**src/rtl/div_pkg.sv**
```systemverilog
// Shared definitions for the multi-cycle restoring divider.
// DIV_ROUND_EN (in shared_divider) enables the ROUND state; the enum always reserves it.
package div_pkg;

  localparam int DIV_WIDTH = 16;

  // Wide all-ones pattern; users slice it down to their own WIDTH (up to 64 bits).
  localparam logic [63:0] DIV_ZERO_Q = '1;

  typedef enum logic [1:0] {
    IDLE  = 2'd0,
    CALC  = 2'd1,
    ROUND = 2'd2,
    DONE  = 2'd3
  } state_t;

endpackage

```
**src/rtl/div_step.sv**
```systemverilog
// One combinational restoring-division step: shift in the next dividend bit,
// subtract the divisor when it fits, and report the quotient bit.
module div_step
  import div_pkg::*;
#(
  parameter int WIDTH = DIV_WIDTH
) (
  input  logic [WIDTH-1:0] part_rem,
  input  logic             next_bit,
  input  logic [WIDTH-1:0] divisor,
  output logic [WIDTH:0]   new_rem,
  output logic             q_bit
);

  logic [WIDTH:0] shifted;
  logic [WIDTH:0] diff;

  // The extra top bit keeps the carry of the shift so the compare is exact.
  assign shifted = {part_rem, next_bit};
  assign diff    = shifted - {1'b0, divisor};

  always_comb begin
    q_bit   = (shifted >= {1'b0, divisor});
    new_rem = q_bit ? diff : shifted;
  end

endmodule

```
**src/rtl/shared_divider.sv**
```systemverilog
// Two-client unsigned restoring divider with busy/ready handshake.
// Optional macro DIV_ROUND_EN adds a rounding state after the iterations.
module shared_divider
  import div_pkg::*;
#(
  parameter int WIDTH = DIV_WIDTH
) (
  input  logic             clk,
  input  logic             rst,
  input  logic             start,
  input  logic             select,
  input  logic [WIDTH-1:0] dividend0,
  input  logic [WIDTH-1:0] divisor0,
  input  logic [WIDTH-1:0] dividend1,
  input  logic [WIDTH-1:0] divisor1,
  output logic             busy,
  output logic             ready,
  output logic [WIDTH-1:0] result,
  output logic [WIDTH-1:0] remainder,
  output logic             div_by_zero,
  output logic             owner
);

  localparam int CNT_W = $clog2(WIDTH + 1);
  localparam logic [WIDTH-1:0] ZERO_Q = DIV_ZERO_Q[WIDTH-1:0];

  state_t           state, state_next;
  logic [CNT_W-1:0] cnt;
  logic [WIDTH-1:0] dvd_reg;
  logic [WIDTH-1:0] dvs_reg;
  logic [WIDTH-1:0] quo_reg;
  logic [WIDTH:0]   rem_reg;
  logic             dz_reg;

  logic             accept;
  logic [WIDTH-1:0] sel_dividend;
  logic [WIDTH-1:0] sel_divisor;
  logic [WIDTH:0]   step_rem;
  logic             step_q;
  logic [WIDTH-1:0] quo_step;
  logic [1:0]       unused_bits;

  assign accept       = start && (state == IDLE || state == DONE);
  assign sel_dividend = select ? dividend1 : dividend0;
  assign sel_divisor  = select ? divisor1  : divisor0;
  assign quo_step     = {quo_reg[WIDTH-2:0], step_q};
  assign busy         = (state == CALC) || (state == ROUND);
  assign ready        = (state == DONE);
  // The partial remainder always stays below the divisor, so its top bit is never set.
  assign unused_bits  = {rem_reg[WIDTH], quo_reg[WIDTH-1]};

  div_step #(.WIDTH(WIDTH)) u_step (
    .part_rem (rem_reg[WIDTH-1:0]),
    .next_bit (dvd_reg[WIDTH-1]),
    .divisor  (dvs_reg),
    .new_rem  (step_rem),
    .q_bit    (step_q)
  );

  always_ff @(posedge clk) begin
    if (!rst) state <= IDLE;
    else      state <= state_next;
  end

  always_comb begin
    state_next = state;
    case (state)
      IDLE, DONE: state_next = accept ? CALC : IDLE;
      CALC: begin
        if (dz_reg) begin
          state_next = DONE;
        end else if (cnt == '0) begin
`ifdef DIV_ROUND_EN
          state_next = ROUND;
`else
          state_next = DONE;
`endif
        end
      end
`ifdef DIV_ROUND_EN
      ROUND:   state_next = DONE;
`endif
      default: state_next = IDLE;
    endcase
  end

`ifdef DIV_ROUND_EN
  logic round_up;
  assign round_up = ({rem_reg[WIDTH-1:0], 1'b0} >= {1'b0, dvs_reg});
`endif

  always_ff @(posedge clk) begin
    if (!rst) begin
      cnt         <= '0;
      dvd_reg     <= '0;
      dvs_reg     <= '0;
      quo_reg     <= '0;
      rem_reg     <= '0;
      dz_reg      <= 1'b0;
      result      <= '0;
      remainder   <= '0;
      div_by_zero <= 1'b0;
      owner       <= 1'b0;
    end else if (accept) begin
      dvd_reg     <= sel_dividend;
      dvs_reg     <= sel_divisor;
      dz_reg      <= (sel_divisor == '0);
      owner       <= select;
      div_by_zero <= 1'b0;
      cnt         <= CNT_W'(WIDTH - 1);
      quo_reg     <= '0;
      rem_reg     <= '0;
    end else if (state == CALC) begin
      if (dz_reg) begin
        result      <= ZERO_Q;
        remainder   <= dvd_reg;
        div_by_zero <= 1'b1;
      end else begin
        rem_reg <= step_rem;
        quo_reg <= quo_step;
        dvd_reg <= {dvd_reg[WIDTH-2:0], 1'b0};
        if (cnt != '0) cnt <= cnt - 1'b1;
`ifndef DIV_ROUND_EN
        if (cnt == '0) begin
          result    <= quo_step;
          remainder <= step_rem[WIDTH-1:0];
        end
`endif
      end
    end
`ifdef DIV_ROUND_EN
    else if (state == ROUND) begin
      // Round half up on the quotient; the reported remainder stays the truncated one.
      remainder <= rem_reg[WIDTH-1:0];
      result    <= (round_up && quo_reg != ZERO_Q) ? quo_reg + 1'b1 : quo_reg;
    end
`endif
  end

endmodule

```
**config.mk**
```make
export PLATFORM = ihp-sg13g2
export DESIGN_NAME = shared_divider
export DESIGN_NICKNAME = d
export VERILOG_FILES = /design/src/rtl/div_pkg.sv /design/src/rtl/div_step.sv /design/src/rtl/shared_divider.sv
export SDC_FILE = /design/constraint.sdc
export NUM_CORES = 1
export LEC_CHECK = 0
export ABC_CLOCK_PERIOD_IN_PS = 3380
export BUFFER_PORTS_ARGS = -buffer_cell sg13g2_buf_2
export CORE_MARGIN = 25
export CORE_UTILIZATION = 55
export DETAILED_ROUTE_END_ITERATION = 8
export PLACE_DENSITY = 0.79
export RECOVER_POWER = 100
export SLEW_MARGIN = 10
export SYNTH_ARGS = -nofsm -noshare
export SYNTH_HDL_FRONTEND = slang
export SYNTH_HIERARCHICAL = 1
export SYNTH_SLANG_ARGS = --single-unit
```
**constraint.sdc**
```tcl
create_clock -name clk -period 3.38 [get_ports clk]
set_clock_uncertainty 0.15 [all_clocks]
set_input_delay 0.169 -clock clk [delete_from_list [all_inputs] [get_ports clk]]
set_output_delay 0.169 -clock clk [all_outputs]
set_load 0.05 [all_outputs]
```
**ihp-sg13g2_excerpts/config.mk**
```make
# Excerpt of ihp-sg13g2/config.mk
# A value set with ?= is a default, which the design's own settings replace.
export DONT_USE_CELLS += \
sg13g2_lgcp_1 \
sg13g2_sighold \
sg13g2_slgcp_1 \
sg13g2_dfrbp_2
export MIN_ROUTING_LAYER    ?= Metal2
export MAX_ROUTING_LAYER    ?= Metal5
```
**ihp-sg13g2_excerpts/tech.lef**
```lef
# Excerpt of ihp-sg13g2/lef/sg13g2_tech.lef
LAYER Metal2
  TYPE ROUTING ;
  DIRECTION VERTICAL ;
  PITCH 0.48 ;
  WIDTH 0.20 ;
END Metal2
LAYER Metal3
  TYPE ROUTING ;
  DIRECTION HORIZONTAL ;
  PITCH 0.42 ;
  WIDTH 0.20 ;
END Metal3
LAYER Metal4
  TYPE ROUTING ;
  DIRECTION VERTICAL ;
  PITCH 0.48 ;
  WIDTH 0.20 ;
END Metal4
LAYER Metal5
  TYPE ROUTING ;
  DIRECTION HORIZONTAL ;
  PITCH 0.42 ;
  WIDTH 0.20 ;
END Metal5
# Excerpt of ihp-sg13g2/lef/sg13g2_stdcell.lef
SITE CoreSite
  CLASS CORE ;
  SIZE 0.48 BY 3.78 ;
END CoreSite
```
**ihp-sg13g2_excerpts/setRC.tcl**
```tcl
# Excerpt of ihp-sg13g2/setRC.tcl
# Resistance in kohm and capacitance in pF, per um of wire. Final timing uses extracted values instead.
set_layer_rc -layer Metal2 -resistance 2.53519E-03 -capacitance 1.69121E-04
set_layer_rc -layer Metal3 -resistance 1.54329E-03 -capacitance 1.82832E-04
set_layer_rc -layer Metal4 -resistance 6.31424E-04 -capacitance 1.66454E-04
set_layer_rc -layer Metal5 -resistance 6.84051E-04 -capacitance 8.57431E-05
set_wire_rc -signal -resistance 2.07259E-03 -capacitance 1.73072E-04
set_wire_rc -clock -resistance 2.48603E-03 -capacitance 1.44812E-04
```
**ihp-sg13g2_excerpts/cells.lib**
```liberty
/* Excerpt of the cell library that the flow read, with its values unchanged. It holds, for a
   selection of cell families, the type with the most instances after synthesis. It also covers part
   of the worst setup path after synthesis. Delay tables are given for some arcs of that path, cut
   to the rows and columns near its slews and loads. Of an arc's conditions, only those that set its
   delay on the path are kept. The other tables are samples, cut to their first index points.
   Everything else is left out. */
/* ihp-sg13g2/lib/sg13g2_stdcell_typ_1p20V_25C.lib */
library (sg13g2_stdcell_typ_1p20V_25C) {
  delay_model : table_lookup;
  capacitive_load_unit (1,pf);
  leakage_power_unit : "1pW";
  time_unit : "1ns";
  voltage_unit : "1V";
  nom_temperature : 25;
  nom_voltage : 1.2;
  operating_conditions (sg13g2_stdcell_typ_1p20V_25C) {
    process : 1;
    temperature : 25;
    voltage : 1.2;
  }
  power_lut_template (POWER_7x7ds1) {
    variable_1 : input_transition_time;
    variable_2 : total_output_net_capacitance;
  }
  lu_table_template (TIMING_DELAY_7x7ds1) {
    variable_1 : input_net_transition;
    variable_2 : total_output_net_capacitance;
  }
  power_lut_template (passive_POWER_7x1ds1) {
    variable_1 : input_transition_time;
  }
  cell (sg13g2_a21oi_1) {
    area : 9.072;
    cell_leakage_power : 114.477;
    pin (Y) {
      direction : "output";
      function : "!((A1*A2)+B1)";
    }
    pin (A1) {
      direction : "input";
      capacitance : 0.00301392;
    }
    pin (A2) {
      direction : "input";
      capacitance : 0.00304949;
    }
    pin (B1) {
      direction : "input";
      capacitance : 0.00287829;
    }
  }
  cell (sg13g2_a21oi_2) {
    area : 14.5152;
    pin (Y) {
      direction : "output";
      function : "!((A1*A2)+B1)";
      timing () {
        related_pin : "A2";
        timing_sense : negative_unate;
        timing_type : combinational;
        cell_fall (TIMING_DELAY_7x7ds1) {
          index_1 ("0.0186, 0.0966, 0.174");
          index_2 ("0.001, 0.0468");
          values ( \
            "0.0407251, 0.137925", \
            "0.0687005, 0.175312", \
            "0.0866366, 0.20758" \
          );
        }
      }
    }
    pin (A1) {
      direction : "input";
      capacitance : 0.00581304;
    }
    pin (A2) {
      direction : "input";
      capacitance : 0.00608028;
    }
    pin (B1) {
      direction : "input";
      capacitance : 0.00564011;
    }
  }
  cell (sg13g2_buf_16) {
    area : 45.36;
    pin (X) {
      direction : "output";
      function : "A";
      timing () {
        related_pin : "A";
        timing_sense : positive_unate;
        timing_type : combinational;
        cell_fall (TIMING_DELAY_7x7ds1) {
          index_1 ("0.0186, 0.0966, 0.174");
          index_2 ("0.001, 0.3744");
          values ( \
            "0.0631229, 0.12956", \
            "0.100157, 0.167888", \
            "0.124746, 0.194519" \
          );
        }
      }
    }
    pin (A) {
      direction : "input";
      capacitance : 0.0170499;
    }
  }
  cell (sg13g2_dfrbpq_1) {
    area : 48.9888;
    cell_leakage_power : 510.516;
    pin (Q) {
      direction : "output";
      function : "IQ";
      timing () {
        related_pin : "CLK";
        timing_sense : non_unate;
        timing_type : rising_edge;
        cell_fall (TIMING_DELAY_7x7ds1) {
          index_1 ("0.0186, 0.0966");
          index_2 ("0.001, 0.0234, 0.039");
          values ( \
            "0.154285, 0.209118, 0.243731", \
            "0.191894, 0.246853, 0.281603" \
          );
        }
      }
    }
    pin (CLK) {
      direction : "input";
      capacitance : 0.00276968;
      internal_power () {
        rise_power (passive_POWER_7x1ds1) {
          index_1 ("0.0186, 0.0966");
          values ( \
            "0.0110468, 0.0106605" \
          );
        }
      }
    }
    pin (D) {
      direction : "input";
      capacitance : 0.00141962;
    }
    pin (RESET_B) {
      direction : "input";
      capacitance : 0.00508666;
    }
    ff (IQ,IQN) {
      clear : "RESET_B'";
      clocked_on : "CLK";
      next_state : "D";
    }
  }
  cell (sg13g2_mux2_1) {
    area : 18.144;
    pin (X) {
      direction : "output";
      function : "(!S*A0)+(S*A1)";
      timing () {
        related_pin : "A0";
        timing_sense : positive_unate;
        timing_type : combinational;
        cell_rise (TIMING_DELAY_7x7ds1) {
          index_1 ("0.0186, 0.0966");
          index_2 ("0.001, 0.0234, 0.039");
          values ( \
            "0.0777625, 0.147273, 0.190965", \
            "0.112718, 0.182556, 0.226343" \
          );
        }
      }
    }
    pin (A0) {
      direction : "input";
      capacitance : 0.00278055;
    }
    pin (A1) {
      direction : "input";
      capacitance : 0.00288461;
    }
    pin (S) {
      direction : "input";
      capacitance : 0.00505031;
    }
  }
  cell (sg13g2_nand2_1) {
    area : 7.2576;
    cell_leakage_power : 81.2456;
    pin (Y) {
      direction : "output";
      function : "!(A*B)";
      internal_power () {
        related_pin : "B";
        rise_power (POWER_7x7ds1) {
          index_1 ("0.0186, 0.0966, 0.174");
          index_2 ("0.001, 0.0234, 0.039");
          values ( \
            "0.00191815, 0.00206323, 0.00203896", \
            "0.00176814, 0.00192937, 0.00193448", \
            "0.00188254, 0.00186873, 0.00190522" \
          );
        }
      }
    }
    pin (A) {
      direction : "input";
      capacitance : 0.00288593;
    }
    pin (B) {
      direction : "input";
      capacitance : 0.00297812;
    }
  }
  cell (sg13g2_o21ai_1) {
    area : 9.072;
    pin (Y) {
      direction : "output";
      function : "!((A1+A2)*B1)";
      timing () {
        related_pin : "A1";
        timing_sense : negative_unate;
        timing_type : combinational;
        cell_rise (TIMING_DELAY_7x7ds1) {
          index_1 ("0.0186, 0.0966");
          index_2 ("0.001, 0.0234");
          values ( \
            "0.0668415, 0.223627", \
            "0.0953483, 0.256032" \
          );
        }
      }
    }
    pin (A1) {
      direction : "input";
      capacitance : 0.00337155;
    }
    pin (A2) {
      direction : "input";
      capacitance : 0.0033406;
    }
    pin (B1) {
      direction : "input";
      capacitance : 0.00320963;
    }
  }
  cell (sg13g2_xor2_1) {
    area : 14.5152;
    pin (X) {
      direction : "output";
      function : "(A^B)";
      timing () {
        related_pin : "B";
        timing_sense : positive_unate;
        timing_type : combinational;
        when : "!A";
        cell_rise (TIMING_DELAY_7x7ds1) {
          index_1 ("0.0186, 0.0966, 0.174");
          index_2 ("0.001, 0.0234, 0.039");
          values ( \
            "0.0748588, 0.203347, 0.292217", \
            "0.106176, 0.236836, 0.326459", \
            "0.127468, 0.258204, 0.347816" \
          );
        }
      }
    }
    pin (A) {
      direction : "input";
      capacitance : 0.00574527;
    }
    pin (B) {
      direction : "input";
      capacitance : 0.00513561;
    }
  }
}
```
# == Word level (Yosys, flattened, before mapping) ==
# Cells that the tools add are included.
# op_classes
n_addsub,2
order_cmp,1
eq_ne,5
n_mux,18
bitwise,3
n_reduce_logical,18
# ops
operator,n
$mux 16,10
$ge 17x16->1,1
$logic_not 16->1,1
$mux 4,4
$sub 16x16->16,1
$reduce_and 3->1,3
$reduce_and 2->1,3
$reduce_bool 2->1,3
$logic_not 5->1,1
$reduce_bool 5->1,1
$sub 5x1->5 const B,1
$eq 2x2->1 const B,2
$mux 2,2
$pmux 2 s2,1
$reduce_or 2->1,2
$ne 3x2->1 const B,1
$not 1->1,3
$eq 2x1->1 const B,1
$logic_not 2->1,1
$logic_or 1x1->1,2
$ne 2x1->1 const B,1
$logic_and 1x1->1,1
$mux 1,1
# word_totals
ff_bits,105
input_bits,68
word_cells,59

# == Logic depth before layout (Yosys ltp) ==
# depth
depth_word,5
depth_mapped,15
mapped_depth_nobuf,13

# == Modules after synthesis ==
# Netlist, hierarchy kept.
# modules_own_cells
module,instances,cells_per_inst,area_per_inst_um2,seq_area_each_um2
shared_divider,1,612,9951.9,5143.8
div_step,1,134,1464.1,0.0

# == Worst setup path before layout ==
# OpenSTA, ideal clock, no wires.
# synth_path
kind,register to register
startpoint,register dvs_reg[0]
endpoint,register remainder[7]
arrival_time_ns,1.794
slack_ns,1.309
stages_incl_launch_ff,16
n_path_buf,2
period_less_slack_ns,2.071
path_cell_list,dfrbpq_1 -> nor2b_2 -> o21ai_1 -> a21oi_2 -> o21ai_1 -> a21o_2 -> a22oi_1 -> o21ai_1 -> nand4_1 -> buf_4 -> buf_16 -> a21oi_2 -> xor2_1 -> mux2_1 -> nand2_1 -> o21ai_1
# synth_via
elab_chain_len,4
elab_cells_between_ends,5
# synth_lines
item,line_no,text
from (decl),shared_divider.sv:30,logic [WIDTH-1:0] dvs_reg;
from (signal assigned),shared_divider.sv:106,dvs_reg <= sel_divisor;
$sub 16x16->16 or $ge 17x16->1 (tied branches),"div_step.sv:20, div_step.sv:23",
$mux 16 *,div_step.sv:24,new_rem = q_bit ? diff : shifted;
via step_rem[7],shared_divider.sv:38,logic [WIDTH:0] step_rem;
$mux 16 *,shared_divider.sv:124,if (cnt == '0) begin
$mux 16 *,shared_divider.sv:114,if (dz_reg) begin
to (signal assigned),shared_divider.sv:116,remainder <= dvd_reg;
to (signal assigned),shared_divider.sv:126,remainder <= step_rem[WIDTH-1:0];
to (decl),shared_divider.sv:19,"output logic [WIDTH-1:0] remainder,"
# The timed path passes the listed nets; every way through them passes the cells marked *. The select of a mux whose other input is x is not followed.
# A chain may end at the register's enable or synchronous reset.

# == Worst setup path in the final report ==
# layout_path
startpoint,register dvd_reg[15]
endpoint,register remainder[0]
# layout_via
elab_chain_len,4
elab_cells_between_ends,5
# layout_lines
item,line_no,text
from (decl),shared_divider.sv:29,logic [WIDTH-1:0] dvd_reg;
from (signal assigned),shared_divider.sv:105,dvd_reg <= sel_dividend;
from (signal assigned),shared_divider.sv:121,"dvd_reg <= {dvd_reg[WIDTH-2:0], 1'b0};"
$sub 16x16->16 or $ge 17x16->1 (tied branches),"div_step.sv:20, div_step.sv:23",
$mux 16 *,div_step.sv:24,
via step_rem[0],shared_divider.sv:38,
$mux 16 *,shared_divider.sv:124,
$mux 16 *,shared_divider.sv:114,
# Marked as above.

# == Use of the excerpt's cells after synthesis ==
# synth_cell_usage
lib_cell,n,total_area_um2
nand2_1,112,812.9
dfrbpq_1,105,5143.8
a21oi_1,76,689.5
mux2_1,52,943.5
o21ai_1,47,426.4
xor2_1,21,304.8
a21oi_2,9,130.6
buf_16,1,45.4
types not in the excerpt (23),323,2919.2
all cells,746,11416.0

# == Cell delays on the worst setup path before layout ==
# OpenSTA, ideal clock, no wires.
# synth_launch
kind,register to register
launch_clk_at_ns,0.0000
# synth_arcs
lib_cell,pins,edges,in_slew_ns,fanout,load_pF,cell_delay_ns
dfrbpq_1,CLK->Q,rise->fall,0.0000,3,0.0085,0.1637
nor2b_2,B_N->Y,fall->fall,0.0361,2,0.0084,0.0879
o21ai_1,A1->Y,fall->rise,0.0324,2,0.0114,0.1449
a21oi_2,A2->Y,rise->fall,0.1475,2,0.0082,0.0988
o21ai_1,A2->Y,fall->rise,0.0577,4,0.0145,0.1701
a21o_2,A1->X,rise->rise,0.1789,4,0.0139,0.1750
a22oi_1,A1->Y,rise->fall,0.0503,3,0.0092,0.0935
o21ai_1,A2->Y,fall->rise,0.0904,2,0.0057,0.1199
nand4_1,D->Y,rise->fall,0.1011,1,0.0036,0.1304
buf_4,A->X,fall->fall,0.0827,7,0.0351,0.1171
buf_16,A->X,fall->fall,0.0429,10,0.0527,0.0839
a21oi_2,A1->Y,fall->rise,0.0265,1,0.0052,0.0578
xor2_1,B->X,rise->rise,0.0557,2,0.0058,0.1172
mux2_1,A0->X,rise->rise,0.0796,1,0.0031,0.1116
nand2_1,B->Y,rise->fall,0.0333,1,0.0032,0.0489
o21ai_1,A2->Y,fall->rise,0.0502,1,0.0014,0.0733
# synth_capture
arrival_time_ns,1.7941
required_time_ns,3.1026
slack_ns,1.3085

==> results.py <==
metrics = {
    "cells_and_area": {
        "layout-area-overhead-vs-synth_pct": 20.9,
        "drive_gt1_frac": 0.0889,
        "antenna_cells": 0,
        "layout.nets": 1053,
        "fin_area_um2": 13800,
        "fillers": 988,
        "instances_no_fill": 990,
    },
    "cts": {
        "postCtsHoldBufs": 5,
        "path_clk_slew_ps": 30,
        "cts_tree": "done",
        "h-tree-depth": 4,
        "postCtsSetupRepairBufs": 0,
        "cts-buffers-inserted": 17,
        "cts_resized": 0,
        "clock_sinks": 105,
        "cts_root_buf": "buf_8",
        "clockBufferDepth": 2,
        "clk_latency_ps": 300,
    },
    "place": {
        "place_congestion": 0.580,
        "dp_hpwl_um": 18700,
        "place_inst": 961,
        "io_buffer_count": 103,
        "dpl-instance-area_um2": 13000,
    },
    "detailed_routing": {
        "final_antenna_net_count": 0,
        "drtIter0Drc": 317,
        "vias": 5568,
        "dr.pass1.iters": 4,
        "route.metal4.wl_um": 933,
        "wire_per_inst_um": 23.4,
        "viasPerCell": 5.62,
        "wl_metal3_um": 10900,
        "wl_um": 23200,
        "wl_metal2_um": 11300,
        "drc": 0,
    },
    "setup_path": {
        "r2r_cells": 14,
        "path_max_fanout": 8,
        "crit_required_ps": 3400,
        "reg2reg_slack_ps": 580,
        "crit_type": "register to register",
        "start_kind": "register",
        "cp_data_arrival_time_ps": 2810,
        "r2r-end": "remainder[0]$_SDFFE_PN0P_",
        "crit_path_end_kind": "register",
        "r2r-start": "dvd_reg[15]$_SDFFE_PN0P_",
    },
    "hold_path": {
        "whs_path_depth": 4,
        "min_path_type": "input pin to register",
        "holdPathEnd": "dvd_reg[10]$_SDFFE_PN0P_",
        "hold_start": "dividend1[10]",
    },
    "timing": {
        "drv_fanout": 1,
        "max_freq_mhz": 358,
        "rsz0062_at_grt": "false",
        "fin_crit_ps": 2800,
        "final-setup-viol-count": 0,
        "relSlewSlack": 0.786,
        "drv_slew": 0,
        "tns_ps": 0,
        "hold_viol_final": 0,
        "min_period_over_period": 0.827,
        "whs_ps": 19.2,
        "worst_slew_pin_slew_ps": 538,
    },
    "grt": {
        "grt_pass1_wl_um": 35900,
        "grt_usage": 0.0834,
        "gr-total-overflow": 0,
        "antenna_found_initial": 0,
        "grt_pass1_vias": 5694,
        "grt_start_max_net_pins": 17,
    },
    "die": {
        "die_h_um": 194,
        "n_tap_cell": 0,
        "die_w_um": 194,
        "io_pins": 104,
        "start_util": 0.570,
        "dieArea_um2": 37600,
        "core_area_um2": 20000,
        "num_rows": 37,
    },
    "power_and_ir_drop": {
        "ir_drop_v": 0.00880,
        "leakage_nw": 462,
        "cellPowerDensity_nw_per_um2": 234,
        "total_power_mw": 3.22,
    },
    "synth": {
        "syn_avg_cell_area_um2": 15.3,
        "ys_warn_count": 4,
        "syn_area_um2": 11400,
        "syn_inst": 744,
    },
    "flow_run": {
        "maxCapViolations": 0,
    },
    "status": {
        "violations": "fanout limit",
        "status": "finished with violations",
    },
}
==> cell type report <==
class / instances / area (um2) / area share
clock buffers: 17 / 749 / 0.0544
clock inverters: 7 / 38.1 / 0.00276
inverters: 45 / 245 / 0.0178
multi-input cells: 535 / 5400 / 0.392
flip-flops and latches: 105 / 5140 / 0.373
tie cells: 105 / 762 / 0.0553
repair buffers: 176 / 1440 / 0.105
==> placed cells by master (no fill, tap or decap), types with 3 or more instances in the layout <==
cell type / n
nor2b_1: 27
dfrbpq_1: 105
nand2b_1: 19
and3_1: 16
xor2_1: 21
buf_2: 66
nor2_1: 44
a21oi_1: 81
inv_1: 52
xnor2_1: 9
dlygate4sd3_1: 5
mux2_1: 52
nand2_1: 112
tiehi: 105
nor3_1: 19
buf_1: 105
a221oi_1: 7
buf_16: 16
a21oi_2: 4
o21ai_1: 47
a22oi_1: 5
nor4_1: 7
nand3_1: 34
and2_1: 6
nand4_1: 20
nand3b_1: 3
==> worst max-delay path, cell delays in order (launching register included) <==
cell	delay, ps
dfrbpq_1	220
nor2b_1	70
o21ai_1	150
a21oi_1	130
o21ai_1	210
a21o_2	190
a22oi_1	120
o21ai_1	150
nand4_1	490
buf_1	250
a21oi_1	110
xor2_1	150
mux2_1	130
nand2_1	50
o21ai_1	80
==> where the power goes <==
| part | internal (mW) | switching [mW] | total (mW) |
|---|---|---|---|
| combinational | 0.154 | 0.212 | 0.366 |
| clock | 0.714 | 0.356 | 1.07 |
| sequential | 1.75 | 0.0371 | 1.79 |
==> per-stage QoR <==
stage               utilization  worst slack, ps
floorplan                     -             1310
global placement          0.651              731
detailed placement        0.651              641
CTS                       0.694              623
global route              0.689              369
finish                    0.689              584
==> worst max path at each step <==
stage,startpoint,to,slack [ps],cells past startpoint
global placement,dvd_reg[15]$_SDFFE_PN0P_,remainder[1]$_SDFFE_PN0P_,730,14
finish,dvd_reg[15]$_SDFFE_PN0P_,remainder[0]$_SDFFE_PN0P_,580,14
detailed placement,dvd_reg[15]$_SDFFE_PN0P_,remainder[0]$_SDFFE_PN0P_,640,14
CTS,dvd_reg[15]$_SDFFE_PN0P_,remainder[0]$_SDFFE_PN0P_,620,14
floorplan,dvs_reg[0]$_SDFFE_PN0P_,remainder[7]$_SDFFE_PN0P_,1310,15
global route,dvd_reg[15]$_SDFFE_PN0P_,remainder[1]$_SDFFE_PN0P_,370,14
==> metal layers <==
layer / up-vias / GRT usage / share of wire
Metal4: 2 / 0.00456 / 0.040
Metal5: - / 0 / 0.0014
Metal1: 2981 / - / -
Metal2: 2452 / 0.197 / 0.49
Metal3: 133 / 0.139 / 0.47
(Power assumes the default switching activity.)
